File: src/rtl/touch_chord.sv
`default_nettype none
// +----------------------------------------------------------------------------+
// | touch_chord: N-pad touch decoder (sync + debounce) emitting one chord event |
// | per gesture. Optional long-press flag: define TOUCH_CHORD_LONG_EN.          |
// | Rev 1.0                                                                    |
// +----------------------------------------------------------------------------+
module touch_chord #(
  parameter int N_PADS       = 2,
  parameter int DEBOUNCE_CYC = 480_000,
  parameter int LONG_CYC     = 48_000_000
) (
  input  logic              i_clk,
  input  logic              i_rst,
  input  logic [N_PADS-1:0] i_pad,
  output logic [N_PADS-1:0] o_state,
  output logic              o_busy,
  output logic              o_valid,
  output logic [N_PADS-1:0] o_code,
  output logic              o_long
);

  localparam int CNT_W = $clog2(DEBOUNCE_CYC + 1);
  localparam logic [CNT_W-1:0] CNT_LAST = CNT_W'(DEBOUNCE_CYC - 1);

  generate
    if (N_PADS < 1 || N_PADS > 8 || DEBOUNCE_CYC < 1 || LONG_CYC < 1) begin : g_param_check
      $error("touch_chord: parameter out of range");
    end
  endgenerate

  logic [N_PADS-1:0] sync1_q, sync2_q;
  logic [N_PADS-1:0] state_q, state_d;
  logic [CNT_W-1:0]  cnt_q [N_PADS];
  logic [CNT_W-1:0]  cnt_d [N_PADS];
  logic [N_PADS-1:0] w_pressed;

  assign w_pressed = ~sync2_q;

  // Integrating debounce: any sample equal to the accepted level restarts the count.
  always_comb begin
    state_d = state_q;
    for (int k = 0; k < N_PADS; k++) begin
      cnt_d[k] = cnt_q[k];
      if (w_pressed[k] == state_q[k]) begin
        cnt_d[k] = '0;
      end else if (cnt_q[k] == CNT_LAST) begin
        state_d[k] = w_pressed[k];
        cnt_d[k]   = '0;
      end else begin
        cnt_d[k] = cnt_q[k] + CNT_W'(1);
      end
    end
  end

  always_ff @(posedge i_clk or posedge i_rst) begin
    if (i_rst) begin
      sync1_q <= '1;
      sync2_q <= '1;
      state_q <= '0;
      for (int k = 0; k < N_PADS; k++) cnt_q[k] <= '0;
    end else begin
      sync1_q <= i_pad;
      sync2_q <= sync1_q;
      state_q <= state_d;
      for (int k = 0; k < N_PADS; k++) cnt_q[k] <= cnt_d[k];
    end
  end

  typedef enum logic [0:0] {IDLE = 1'b0, GESTURE = 1'b1} fsm_t;

  fsm_t              fsm_q, fsm_d;
  logic [N_PADS-1:0] acc_q, acc_d;
  logic [N_PADS-1:0] code_q, code_d;
  logic              valid_q, valid_d;

`ifdef TOUCH_CHORD_LONG_EN
  localparam int HOLD_W = $clog2(LONG_CYC + 1);
  localparam logic [HOLD_W-1:0] HOLD_MAX = HOLD_W'(LONG_CYC);
  localparam logic [HOLD_W-1:0] HOLD_ONE = HOLD_W'(1);
  logic [HOLD_W-1:0] hold_q, hold_d;
  logic              long_q, long_d;
`endif

  always_comb begin
    fsm_d   = fsm_q;
    acc_d   = acc_q;
    code_d  = code_q;
    valid_d = 1'b0;
`ifdef TOUCH_CHORD_LONG_EN
    hold_d  = hold_q;
    long_d  = long_q;
`endif
    case (fsm_q)
      IDLE: begin
        if (|state_q) begin
          fsm_d = GESTURE;
          acc_d = state_q;
`ifdef TOUCH_CHORD_LONG_EN
          hold_d = HOLD_ONE;
`endif
        end
      end
      GESTURE: begin
        if (|state_q) begin
          acc_d = acc_q | state_q;
`ifdef TOUCH_CHORD_LONG_EN
          if (hold_q < HOLD_MAX) hold_d = hold_q + HOLD_ONE;
`endif
        end else begin
          // acc always holds the first-press bits, so the emitted code is nonzero.
          valid_d = 1'b1;
          code_d  = acc_q;
          fsm_d   = IDLE;
`ifdef TOUCH_CHORD_LONG_EN
          long_d  = (hold_q >= HOLD_MAX);
`endif
        end
      end
      default: fsm_d = IDLE;
    endcase
  end

  always_ff @(posedge i_clk or posedge i_rst) begin
    if (i_rst) begin
      fsm_q   <= IDLE;
      acc_q   <= '0;
      code_q  <= '0;
      valid_q <= 1'b0;
`ifdef TOUCH_CHORD_LONG_EN
      hold_q  <= '0;
      long_q  <= 1'b0;
`endif
    end else begin
      fsm_q   <= fsm_d;
      acc_q   <= acc_d;
      code_q  <= code_d;
      valid_q <= valid_d;
`ifdef TOUCH_CHORD_LONG_EN
      hold_q  <= hold_d;
      long_q  <= long_d;
`endif
    end
  end

  assign o_state = state_q;
  assign o_busy  = (fsm_q == GESTURE);
  assign o_valid = valid_q;
  assign o_code  = code_q;
`ifdef TOUCH_CHORD_LONG_EN
  assign o_long  = long_q;
`else
  assign o_long  = 1'b0;
`endif

endmodule
`default_nettype wire

File: config.mk
export PLATFORM = ihp-sg13g2
export DESIGN_NAME = touch_chord
export DESIGN_NICKNAME = d
export VERILOG_FILES = /design/src/rtl/touch_chord.sv
export SDC_FILE = /design/constraint.sdc
export NUM_CORES = 1
export LEC_CHECK = 0
export ABC_AREA = 0
export BUFFER_PORTS_ARGS = -buffer_cell sg13g2_buf_1
export CAP_MARGIN = 5
export CELL_PAD_IN_SITES_DETAIL_PLACEMENT = 1
export CELL_PAD_IN_SITES_GLOBAL_PLACEMENT = 2
export CORE_MARGIN = 20
export CORE_UTILIZATION = 46
export CTS_CLUSTER_DIAMETER = 200
export DETAILED_ROUTE_END_ITERATION = 16
export GPL_TIMING_DRIVEN = 0
export MAX_ROUTING_LAYER = Metal4
export PLACE_DENSITY = 0.87
export RECOVER_POWER = 25
export SKIP_LAST_GASP = 1
export SLEW_MARGIN = 20
export SYNTH_ARGS = -nofsm -noshare
export SYNTH_HDL_FRONTEND = slang
export SYNTH_SLANG_ARGS = --single-unit
File: constraint.sdc
create_clock -name i_clk -period 1.98 [get_ports i_clk]
set_clock_uncertainty 0.15 [all_clocks]
set_input_delay 0.198 -clock i_clk [delete_from_list [all_inputs] [get_ports i_clk]]
set_output_delay 0.198 -clock i_clk [all_outputs]
set_load 0.02 [all_outputs]
==> results of run 1 <==
path summary, 6_finish.rpt:
path	endpoint	slack, ps	depth (start not counted)
min in group asynchronous	o_state[0]	300	4
max reg2reg	cnt_q[36]	450	6
max in group asynchronous	o_code[1]	1200	4
min reg2reg	sync2_q[1]	50	0
max	cnt_q[36]	450	6
min	sync2_q[1]	50	0
critical path, cell delays in order, from the launching register on:
cell	delay, ps
sg13g2_dfrbpq_1	220
sg13g2_nand4_1	140
sg13g2_buf_2	110
sg13g2_buf_1	160
sg13g2_nor4_2	250
sg13g2_mux2_1	210
sg13g2_nor4_1	140
logic make-up after synthesis:
| logic type | synth area share |
|---|---|
| other cells | 0.00170 |
| buf+inv | 0.0395 |
| flops | 0.573 |
| mux | 0.0340 |
| compound gates | 0.00595 |
| simple gates | 0.230 |
| xor+xnor | 0.116 |
state kept, by name (all words and copies together), names as in the netlist:
| name | flops |
|---|---|
| acc_q | 2 |
| cnt_q | 38 |
| o_busy | 1 |
| o_code | 2 |
| o_state | 2 |
| o_valid | 1 |
| sync1_q | 2 |
| sync2_q | 2 |
layer usage:
metal   vias up  track usage  share of wire
Metal4        0            0         0.0068
Metal5        -            -              0
Metal3       10       0.0818           0.47
Metal2      733        0.123           0.53
Metal1      886            -              -
final cells by class:
type | count | area [um2] | share of cell area
buffer | 9 | 87.1 | 0.0187
inverter | 15 | 81.6 | 0.0175
clock inverter | 6 | 32.7 | 0.00700
clock buffer | 9 | 131 | 0.0280
timing repair buffer | 29 | 229 | 0.0490
tie | 1 | 7.26 | 0.00156
sequential | 50 | 2450 | 0.525
multi-input combinational | 148 | 1650 | 0.353
where the power goes:
group / switching, W / internal (W)
sequential: 0.00000925 / 0.00137
combinational: 0.0000274 / 0.0000140
clock: 0.000216 / 0.000177
total: 0.000253 / 0.00156
through the flow:
step,utilization,cells,total power [W],hold WS (ps)
finish,0.535,267,0.00182,48.7
global route,0.535,267,0.00187,50.8
CTS,0.535,267,0.00183,50.0
detailed placement,0.513,250,0.00144,42.2
global placement,0.498,232,0.00143,42.5
floorplan,-,223,0.00142,33.6
layout by cell type, fill, tap and decap left out:
cell	instances
sg13g2_nor3_1	16
sg13g2_and2_1	3
sg13g2_and4_1	4
sg13g2_buf_4	11
sg13g2_dfrbpq_1	50
sg13g2_nor4_2	2
sg13g2_dlygate4sd3_1	2
sg13g2_mux2_1	8
sg13g2_inv_1	21
sg13g2_a21o_1	2
sg13g2_and2_2	1
sg13g2_tielo	1
sg13g2_xor2_1	10
sg13g2_nand4_1	12
sg13g2_nand2b_1	1
sg13g2_xnor2_1	24
sg13g2_buf_2	4
sg13g2_and3_1	2
sg13g2_nand2_1	9
sg13g2_nor4_1	14
sg13g2_buf_1	30
sg13g2_or2_1	2
sg13g2_nor2_2	2
sg13g2_nand3_1	7
sg13g2_nor2_1	29
==> results.cfg, run 1 <==
[power]
irDropWorstVdd_mv = 2.24
leakagePower_nw = 245
p_per_area_nw_per_um2 = 390

[sta]
drv_fanout = 0
setup_viol = 0
worst_pin_slew_ps = 299
finalHoldViolCount = 0
period_needed_ps = 1530
setup-tns-final_ps = 0
slew_headroom = 0.881
rsz0062_at_grt = false
post-route-worst-setup-slack_ps = 451
max_clock_freq_mhz = 654
maxSlewViolCount = 0
min_period_over_period = 0.772

[clock_tree]
sink_count = 50
clockBufferDepth = 2
ctsHoldBuffers = 2
tritoncts = built
insertion_delay_ps = 220
cts.reportedPaths.clkPinSlew_ps = 50
tritoncts_buffers = 9
cts-htree-levels = 3
cts_post_setup_buffers_inserted = 0
ctsRootBufferMaster = sg13g2_buf_4
post_cts_resize_count = 0

[grt]
grt_max_degree = 9
antenna_found_initial = 0
grt_use_total = 0.0695
via_count_of_the_first_global_routing_pass = 1802
grt_first_pass_wirelength_um = 10500
gr_overflow_total = 0

[routing]
detail_route.first_pass.iterations = 4
routed-wl-metal3_um = 2890
route.vias.total = 1629
avgRoutedWirePerCell_um = 23.2
metal2Wirelength_um = 3270
drc = 0
antenna_left = 0
drt-vias-per-instance = 6.10
routed_wire_length_um = 6200
drt_iter0_markers = 52
dr_wl_metal4_um = 42

[setup_path]
worstPathMaxFanout = 8
startpoint_type = flop
rr_startpoint = cnt_q[24]
worstPathRequired_ps = 1910
critPathLaunch = cnt_q[24]
startpoint_to_endpoint_class_of_the_critical_path = reg -> reg
timing.critical_path.to_type = flop
cp_data_arrival_time_ps = 1460

[logic_synthesis]
seq_area_frac_synth = 0.573
syn-mean-instance-area_um2 = 19.2
post-synth-top-area-cell = sg13g2_dfrbpq_1
ys_top_cells_by_area = sg13g2_dfrbpq_1 (57%), sg13g2_xnor2_1 (8.2%), sg13g2_nor2_1 (4.9%), sg13g2_nor4_1 (3.6%), sg13g2_mux2_1 (3.4%)
mappedNetlistArea_um2 = 4270
syn_inst = 223
synth-warning-count = 1
synthesis.nets = 227
ys_seq_elements = 50
synth_cell_type_count = 24
list_of_most_frequent_post_synthesis_cells = sg13g2_dfrbpq_1 (50), sg13g2_nor2_1 (29), sg13g2_xnor2_1 (24)
post-synth-top-area-fraction = 0.573
postSynth.topFlopCell = sg13g2_dfrbpq_1
synthMostInstantiatedCell = sg13g2_dfrbpq_1

[die]
top_level_port_count = 11
floorplan.initialDensity = 0.490
core.rowCount = 24
floorplan_die_width_um = 136
die-area_um2 = 18600
core_region_area_um2 = 8710
die_h_um = 136
num_tap_cells = 0

[outcome]
result_of_the_run = finished clean

[layout]
fillCellCount = 570
area.growth.synth_to_final_pct = 9.18
final_layout_size_suffix_gt1_frac = 0.0749
finalInstanceArea_um2 = 4660
final_net_count = 267
num_antenna_cells = 0

[place]
detailedPlacementHpwl_um = 4610
port_buffers = 9
place_worst_setup_slack_ps = 458
routabilityCongestion = 0.592
postPlaceCellArea_um2 = 4470

[hold_path]
min_from = sync1_q[1]
hp-class = reg -> reg

[flow_run]
cap_violations = 0
(Power assumes the default switching activity.)
==> inputs of run 2 (changes only) <==
Settings changed: ABC_AREA 0 to 1, CORE_UTILIZATION 46 to 40, PLACE_DENSITY 0.87 to 0.81.
Clock period 1.98 ns to 1.56 ns, I/O delays scaled along.
==> results.cfg, run 2 <==
[outcome]
result_of_the_run = finished with violations
violated_checks = setup timing

[sta]
maxSlewViolCount = 0
drv_fanout = 0
rsz0062_at_grt = true
max_clock_freq_mhz = 592
worst_pin_slew_ps = 231
hold_ws_ps = 42.1
min_period_over_period = 1.08
finalHoldViolCount = 0
slew_headroom = 0.908
period_needed_ps = 1690
setup_viol = 9
post-route-worst-setup-slack_ps = -130

[routing]
avgRoutedWirePerCell_um = 20.9
drt-vias-per-instance = 5.40
antenna_left = 0
drc = 0
route.vias.total = 1718
routed_wire_length_um = 6660
drt_iter0_markers = 54
detail_route.first_pass.iterations = 4

[die]
top_level_port_count = 11
num_tap_cells = 0
floorplan.initialDensity = 0.422
core.rowCount = 25
die_h_um = 140
core_region_area_um2 = 9390
floorplan_die_width_um = 140
die-area_um2 = 19500

[power]
power.switching_fraction = 0.144
power.share.sequential = 0.753
p_sw_w = 0.000333
leakagePower_nw = 271
p_per_area_nw_per_um2 = 485
power.share.combinational = 0.026
irDropWorstVdd_mv = 3.82
power_frac_clock = 0.221
p_int_w = 0.00199

[logic_synthesis]
post-synth-top-area-fraction = 0.618
synthSimpleGateAreaFrac = 0.279
ys_top_cells_by_area = sg13g2_dfrbpq_1 (62%), sg13g2_nor3_1 (8.0%), sg13g2_nor2_1 (7.9%), sg13g2_inv_1 (6.2%), sg13g2_nand2_1 (4.4%)
parity_gate_share_of_the_synthesized_area_counting_xor_and_xnor_cells = 0.00732
list_of_most_frequent_post_synthesis_cells = sg13g2_dfrbpq_1 (50), sg13g2_inv_1 (45), sg13g2_nor2_1 (43)
synthMostInstantiatedCell = sg13g2_dfrbpq_1
syn_inst = 237
combinational_family_with_the_most_area_after_synthesis = simple AND/OR/NAND/NOR gates
synthesized_area_fraction_occupied_by_ao_oa_aoi_and_oai_cells = 0.00915
synthesis.nets = 241
syn-mean-instance-area_um2 = 16.7
post-synth-top-area-cell = sg13g2_dfrbpq_1
muxShareOfSynthArea = 0.0183
postSynth.topFlopCell = sg13g2_dfrbpq_1
synth-warning-count = 1
ys_seq_elements = 50
seq_area_frac_synth = 0.618
synth_cell_type_count = 19
mappedNetlistArea_um2 = 3970

[setup_path]
worstPathRequired_ps = 1530
cp_data_arrival_time_ps = 1660
worstPathMaxFanout = 5
startpoint_type = flop
timing.critical_path.to_type = flop
startpoint_to_endpoint_class_of_the_critical_path = reg -> reg
rr_startpoint = cnt_q[20]
critPathLaunch = cnt_q[20]

[layout]
area.growth.synth_to_final_pct = 20.7
final_layout_size_suffix_gt1_frac = 0.182
num_antenna_cells = 0
leading_cell_type_in_the_layout_fill_and_taps_excluded = sg13g2_buf_1
largest_register_ffs = 38
top_register = cnt_q
most-common-layout-cells = sg13g2_buf_1 (57), sg13g2_inv_1 (46), sg13g2_dfrbpq_1 (45), sg13g2_nor2_1 (33), sg13g2_nor3_1 (29)
final_net_count = 318
finalInstanceArea_um2 = 4790

[grt]
gr_overflow_total = 0
grt_max_degree = 9
via_count_of_the_first_global_routing_pass = 1870
grt_first_pass_wirelength_um = 11000
grt_use_total = 0.0690
antenna_found_initial = 0

[clock_tree]
cts-htree-levels = 3
insertion_delay_ps = 230
tritoncts = built
cts.reportedPaths.clkPinSlew_ps = 50
tritoncts_buffers = 9
ctsRootBufferMaster = sg13g2_buf_4
sink_count = 50
clockBufferDepth = 2

[place]
port_buffers = 9
place_worst_setup_slack_ps = -375
detailedPlacementHpwl_um = 4300
postPlaceCellArea_um2 = 4120
routabilityCongestion = 0.604

[hold_path]
min_from = sync1_q[1]
hp-class = reg -> reg

[flow_run]
cap_violations = 0
run 2: critical path, cell delays in order, from the launching register on:
cell	delay, ps
sg13g2_dfrbpq_2	200
sg13g2_nand3_1	100
sg13g2_buf_1	90
sg13g2_nor3_2	80
sg13g2_nand4_1	150
sg13g2_nor3_2	120
sg13g2_nand4_1	180
sg13g2_nor3_2	200
sg13g2_buf_2	130
sg13g2_nand4_1	90
sg13g2_nand2b_1	60
sg13g2_nor2b_1	30
run 2: path summary, 6_finish.rpt:
path / end / slack (ps) / cells past startpoint
hold reg to reg: sync2_q[1] / 40 / 0
hold / removal: sync2_q[1] / 40 / 0
setup / recovery: cnt_q[37] / -130 / 11
min in group asynchronous: cnt_q[14] / 150 / 3
setup reg to reg: cnt_q[37] / -130 / 11
max in group asynchronous: o_code[0] / 680 / 5
run 2: final cells by class:
class | count | area [um2]
fill | 664 | 4600
sequential | 50 | 2460
multi-input combinational | 138 | 1350
timing repair buffer | 66 | 530
inverter | 45 | 258
clock buffer | 9 | 131
clock inverter | 6 | 32.7
buffer | 3 | 21.8
tie | 1 | 7.26
run 2: power groups by stage:
| stage | clock (W) | sequential (W) | combinational (W) |
|---|---|---|---|
| final | 0.000514 | 0.00175 | 0.0000604 |
| after global routing | 0.000574 | 0.00174 | 0.0000685 |
| after CTS | 0.000530 | 0.00174 | 0.0000557 |
| after detailed placement | 0 | 0.00177 | 0.0000484 |
| after global placement | 0 | 0.00177 | 0.0000413 |
| after floorplan | 0 | 0.00177 | 0.0000296 |
run 2: metrics by stage:
stage               power, W  setup TNS [ps]  utilization  std cells
floorplan            0.00180            -153            -        237
global placement     0.00181          -14440        0.430        246
detailed placement   0.00182           -2700        0.438        257
CTS                  0.00233           -1540        0.486        308
global route         0.00239           -3070        0.510        318
finish               0.00232            -781        0.510        318
run 2: cells by family after synthesis:
| kind of cell | Yosys count |
|---|---|
| simple gates | 128 |
| flops | 50 |
| buf+inv | 48 |
| compound gates | 4 |
| mux | 4 |
| xor+xnor | 2 |
| other cells | 1 |
run 2: timing repair:
action,CTS,global route
endpoints found under the setup margin,13,24
resized for setup,3,38
pin swaps,15,25
hold endpoints to repair,2,0
gates cloned,0,0
setup buffers,36,23
hold buffers,2,0
run 2: metal layers:
layer | up-vias | share of wire | routed length (um) | GRT usage
Metal5 | - | 0 | 0 | -
Metal4 | 0 | 0.015 | 99 | 0
Metal3 | 14 | 0.42 | 2790 | 0.0773
Metal2 | 745 | 0.57 | 3770 | 0.127
Metal1 | 959 | - | - | -
==> inputs of run 3 (changes only) <==
Settings changed: CORE_MARGIN 20 to 24.
==> results.cfg, run 3 (synthesis results as in run 2) <==
[outcome]
result_of_the_run = finished with violations
violated_checks = setup timing

[routing]
drc = 0
dr_wl_metal4_um = 156
avgRoutedWirePerCell_um = 22.3
metal2Wirelength_um = 4140
route.vias.total = 1731
routed_wire_length_um = 7120
routed-wl-metal3_um = 2830
drt_iter0_markers = 63
drt-vias-per-instance = 5.43
antenna_left = 0
detail_route.first_pass.iterations = 4

[sta]
drv_fanout = 0
period_needed_ps = 1710
min_period_over_period = 1.10
worst_pin_slew_ps = 248
finalHoldViolCount = 0
setup_viol = 8
rsz0062_at_grt = true
max_clock_freq_mhz = 583
hold_ws_ps = 47.6
slew_headroom = 0.901
maxSlewViolCount = 0
post-route-worst-setup-slack_ps = -155

[grt]
via_count_of_the_first_global_routing_pass = 1952
antenna_found_initial = 0
gr_overflow_total = 0
grt_use_total = 0.0679
grt_max_degree = 9
grt_first_pass_wirelength_um = 12100

[power]
irDropWorstVdd_mv = 2.02
p_per_area_nw_per_um2 = 486
leakagePower_nw = 276

[die]
core.rowCount = 25
top_level_port_count = 11
core_region_area_um2 = 9390
die-area_um2 = 21800
die_h_um = 148
floorplan_die_width_um = 148
num_tap_cells = 0
floorplan.initialDensity = 0.422

[layout]
area.growth.synth_to_final_pct = 20.4
num_antenna_cells = 0
largest_register_ffs = 38
top_register = cnt_q
fillCellCount = 656
final_net_count = 319
multi_input_area_um2 = 1340
layout.area.seq_um2 = 2460
leading_cell_type_in_the_layout_fill_and_taps_excluded = sg13g2_buf_1
most-common-layout-cells = sg13g2_buf_1 (62), sg13g2_inv_1 (45), sg13g2_dfrbpq_1 (45), sg13g2_nor2_1 (38), sg13g2_nor3_1 (30)
final_layout_size_suffix_gt1_frac = 0.169
final_core_util = 0.509

[clock_tree]
sink_count = 50
insertion_delay_ps = 240
cts.reportedPaths.clkPinSlew_ps = 50
cts-htree-levels = 3
tritoncts = built
clockBufferDepth = 2
ctsRootBufferMaster = sg13g2_buf_4
tritoncts_buffers = 9

[setup_path]
startpoint_to_endpoint_class_of_the_critical_path = reg -> reg
worstPathRequired_ps = 1530
cp_data_arrival_time_ps = 1690
startpoint_type = flop
timing.critical_path.to_type = flop
worstPathMaxFanout = 4

[place]
routabilityCongestion = 0.566
detailedPlacementHpwl_um = 4470
port_buffers = 9

[hold_path]
hp-class = reg -> reg

[flow_run]
cap_violations = 0
-- run 3: changes by cell type in the layout (fill, tap and decap cells not counted), sizes merged --
cell,previous run,this run
buf,76,77
-- run 3: stage by stage --
| step | std cells | TNS (ps) | worst slack [ps] | instance area (um2) | total power [W] |
|---|---|---|---|---|---|
| finish | 319 | -844 | -155 | 4780 | 0.00232 |
| floorplan | 237 | -153 | -38.1 | 3970 | 0.00180 |
| detailed placement | 256 | -2710 | -365 | 4110 | 0.00182 |
| global placement | 246 | -14710 | -336 | 4040 | 0.00181 |
| global route | 319 | -2450 | -290 | 4780 | 0.00240 |
| CTS | 327 | -1990 | -197 | 4710 | 0.00233 |
-- run 3: power breakdown --
part | internal (W) | total, W | switching [W]
registers | 0.00174 | 0.00175 | 0.00000470
logic | 0.0000210 | 0.0000618 | 0.0000408
clock network | 0.000224 | 0.000516 | 0.000291
-- run 3: worst max-delay path, stage by stage, from the launching register on --
cell and delay, ps:
sg13g2_dfrbpq_2 200, sg13g2_nand3_1 120, sg13g2_nor3_2 110, sg13g2_nand4_1 160, sg13g2_nor3_2 130, sg13g2_nand4_1 200
sg13g2_nor3_2 150, sg13g2_buf_2 140, sg13g2_buf_1 80, sg13g2_nand4_1 80, sg13g2_nand2b_1 60, sg13g2_nor2b_1 30
-- run 3: path summary, 6_finish.rpt --
path                             from    endpoint  slack, ps  cells past startpoint
max reg2reg                 cnt_q[20]   cnt_q[37]       -150                     11
min reg2reg                sync1_q[1]  sync2_q[1]         50                      0
min                        sync1_q[1]  sync2_q[1]         50                      0
max in group asynchronous       i_rst    cnt_q[3]        770                      4
min in group asynchronous       i_rst  o_state[1]        160                      3
max                         cnt_q[20]   cnt_q[37]       -150                     11
-- run 3: cell type report --
cell class | instances | share of cell area
clock buffers | 9 | 0.0273
flip-flops and latches | 50 | 0.515
repair buffers | 67 | 0.111
inverters | 45 | 0.0536
plain buffers | 3 | 0.00456
clock inverters | 6 | 0.00684
multi-input cells | 138 | 0.281
tie cells | 1 | 0.00152
-- run 3: repair_timing --
item                                   CTS  global route
setup buffers                           58            21
setup endpoints to repair               14            32
hold buffers                             2             0
pin swaps                               18            24
gates resized for setup                  6            30
endpoints found under the hold margin    2             0
-- run 3: layer usage --
metal / track usage / vias up / share of wire
Metal1: - / 952 / -
Metal2: 0.130 / 767 / 0.58
Metal3: 0.0704 / 12 / 0.40
Metal4: 0.00295 / 0 / 0.022
Metal5: - / - / 0
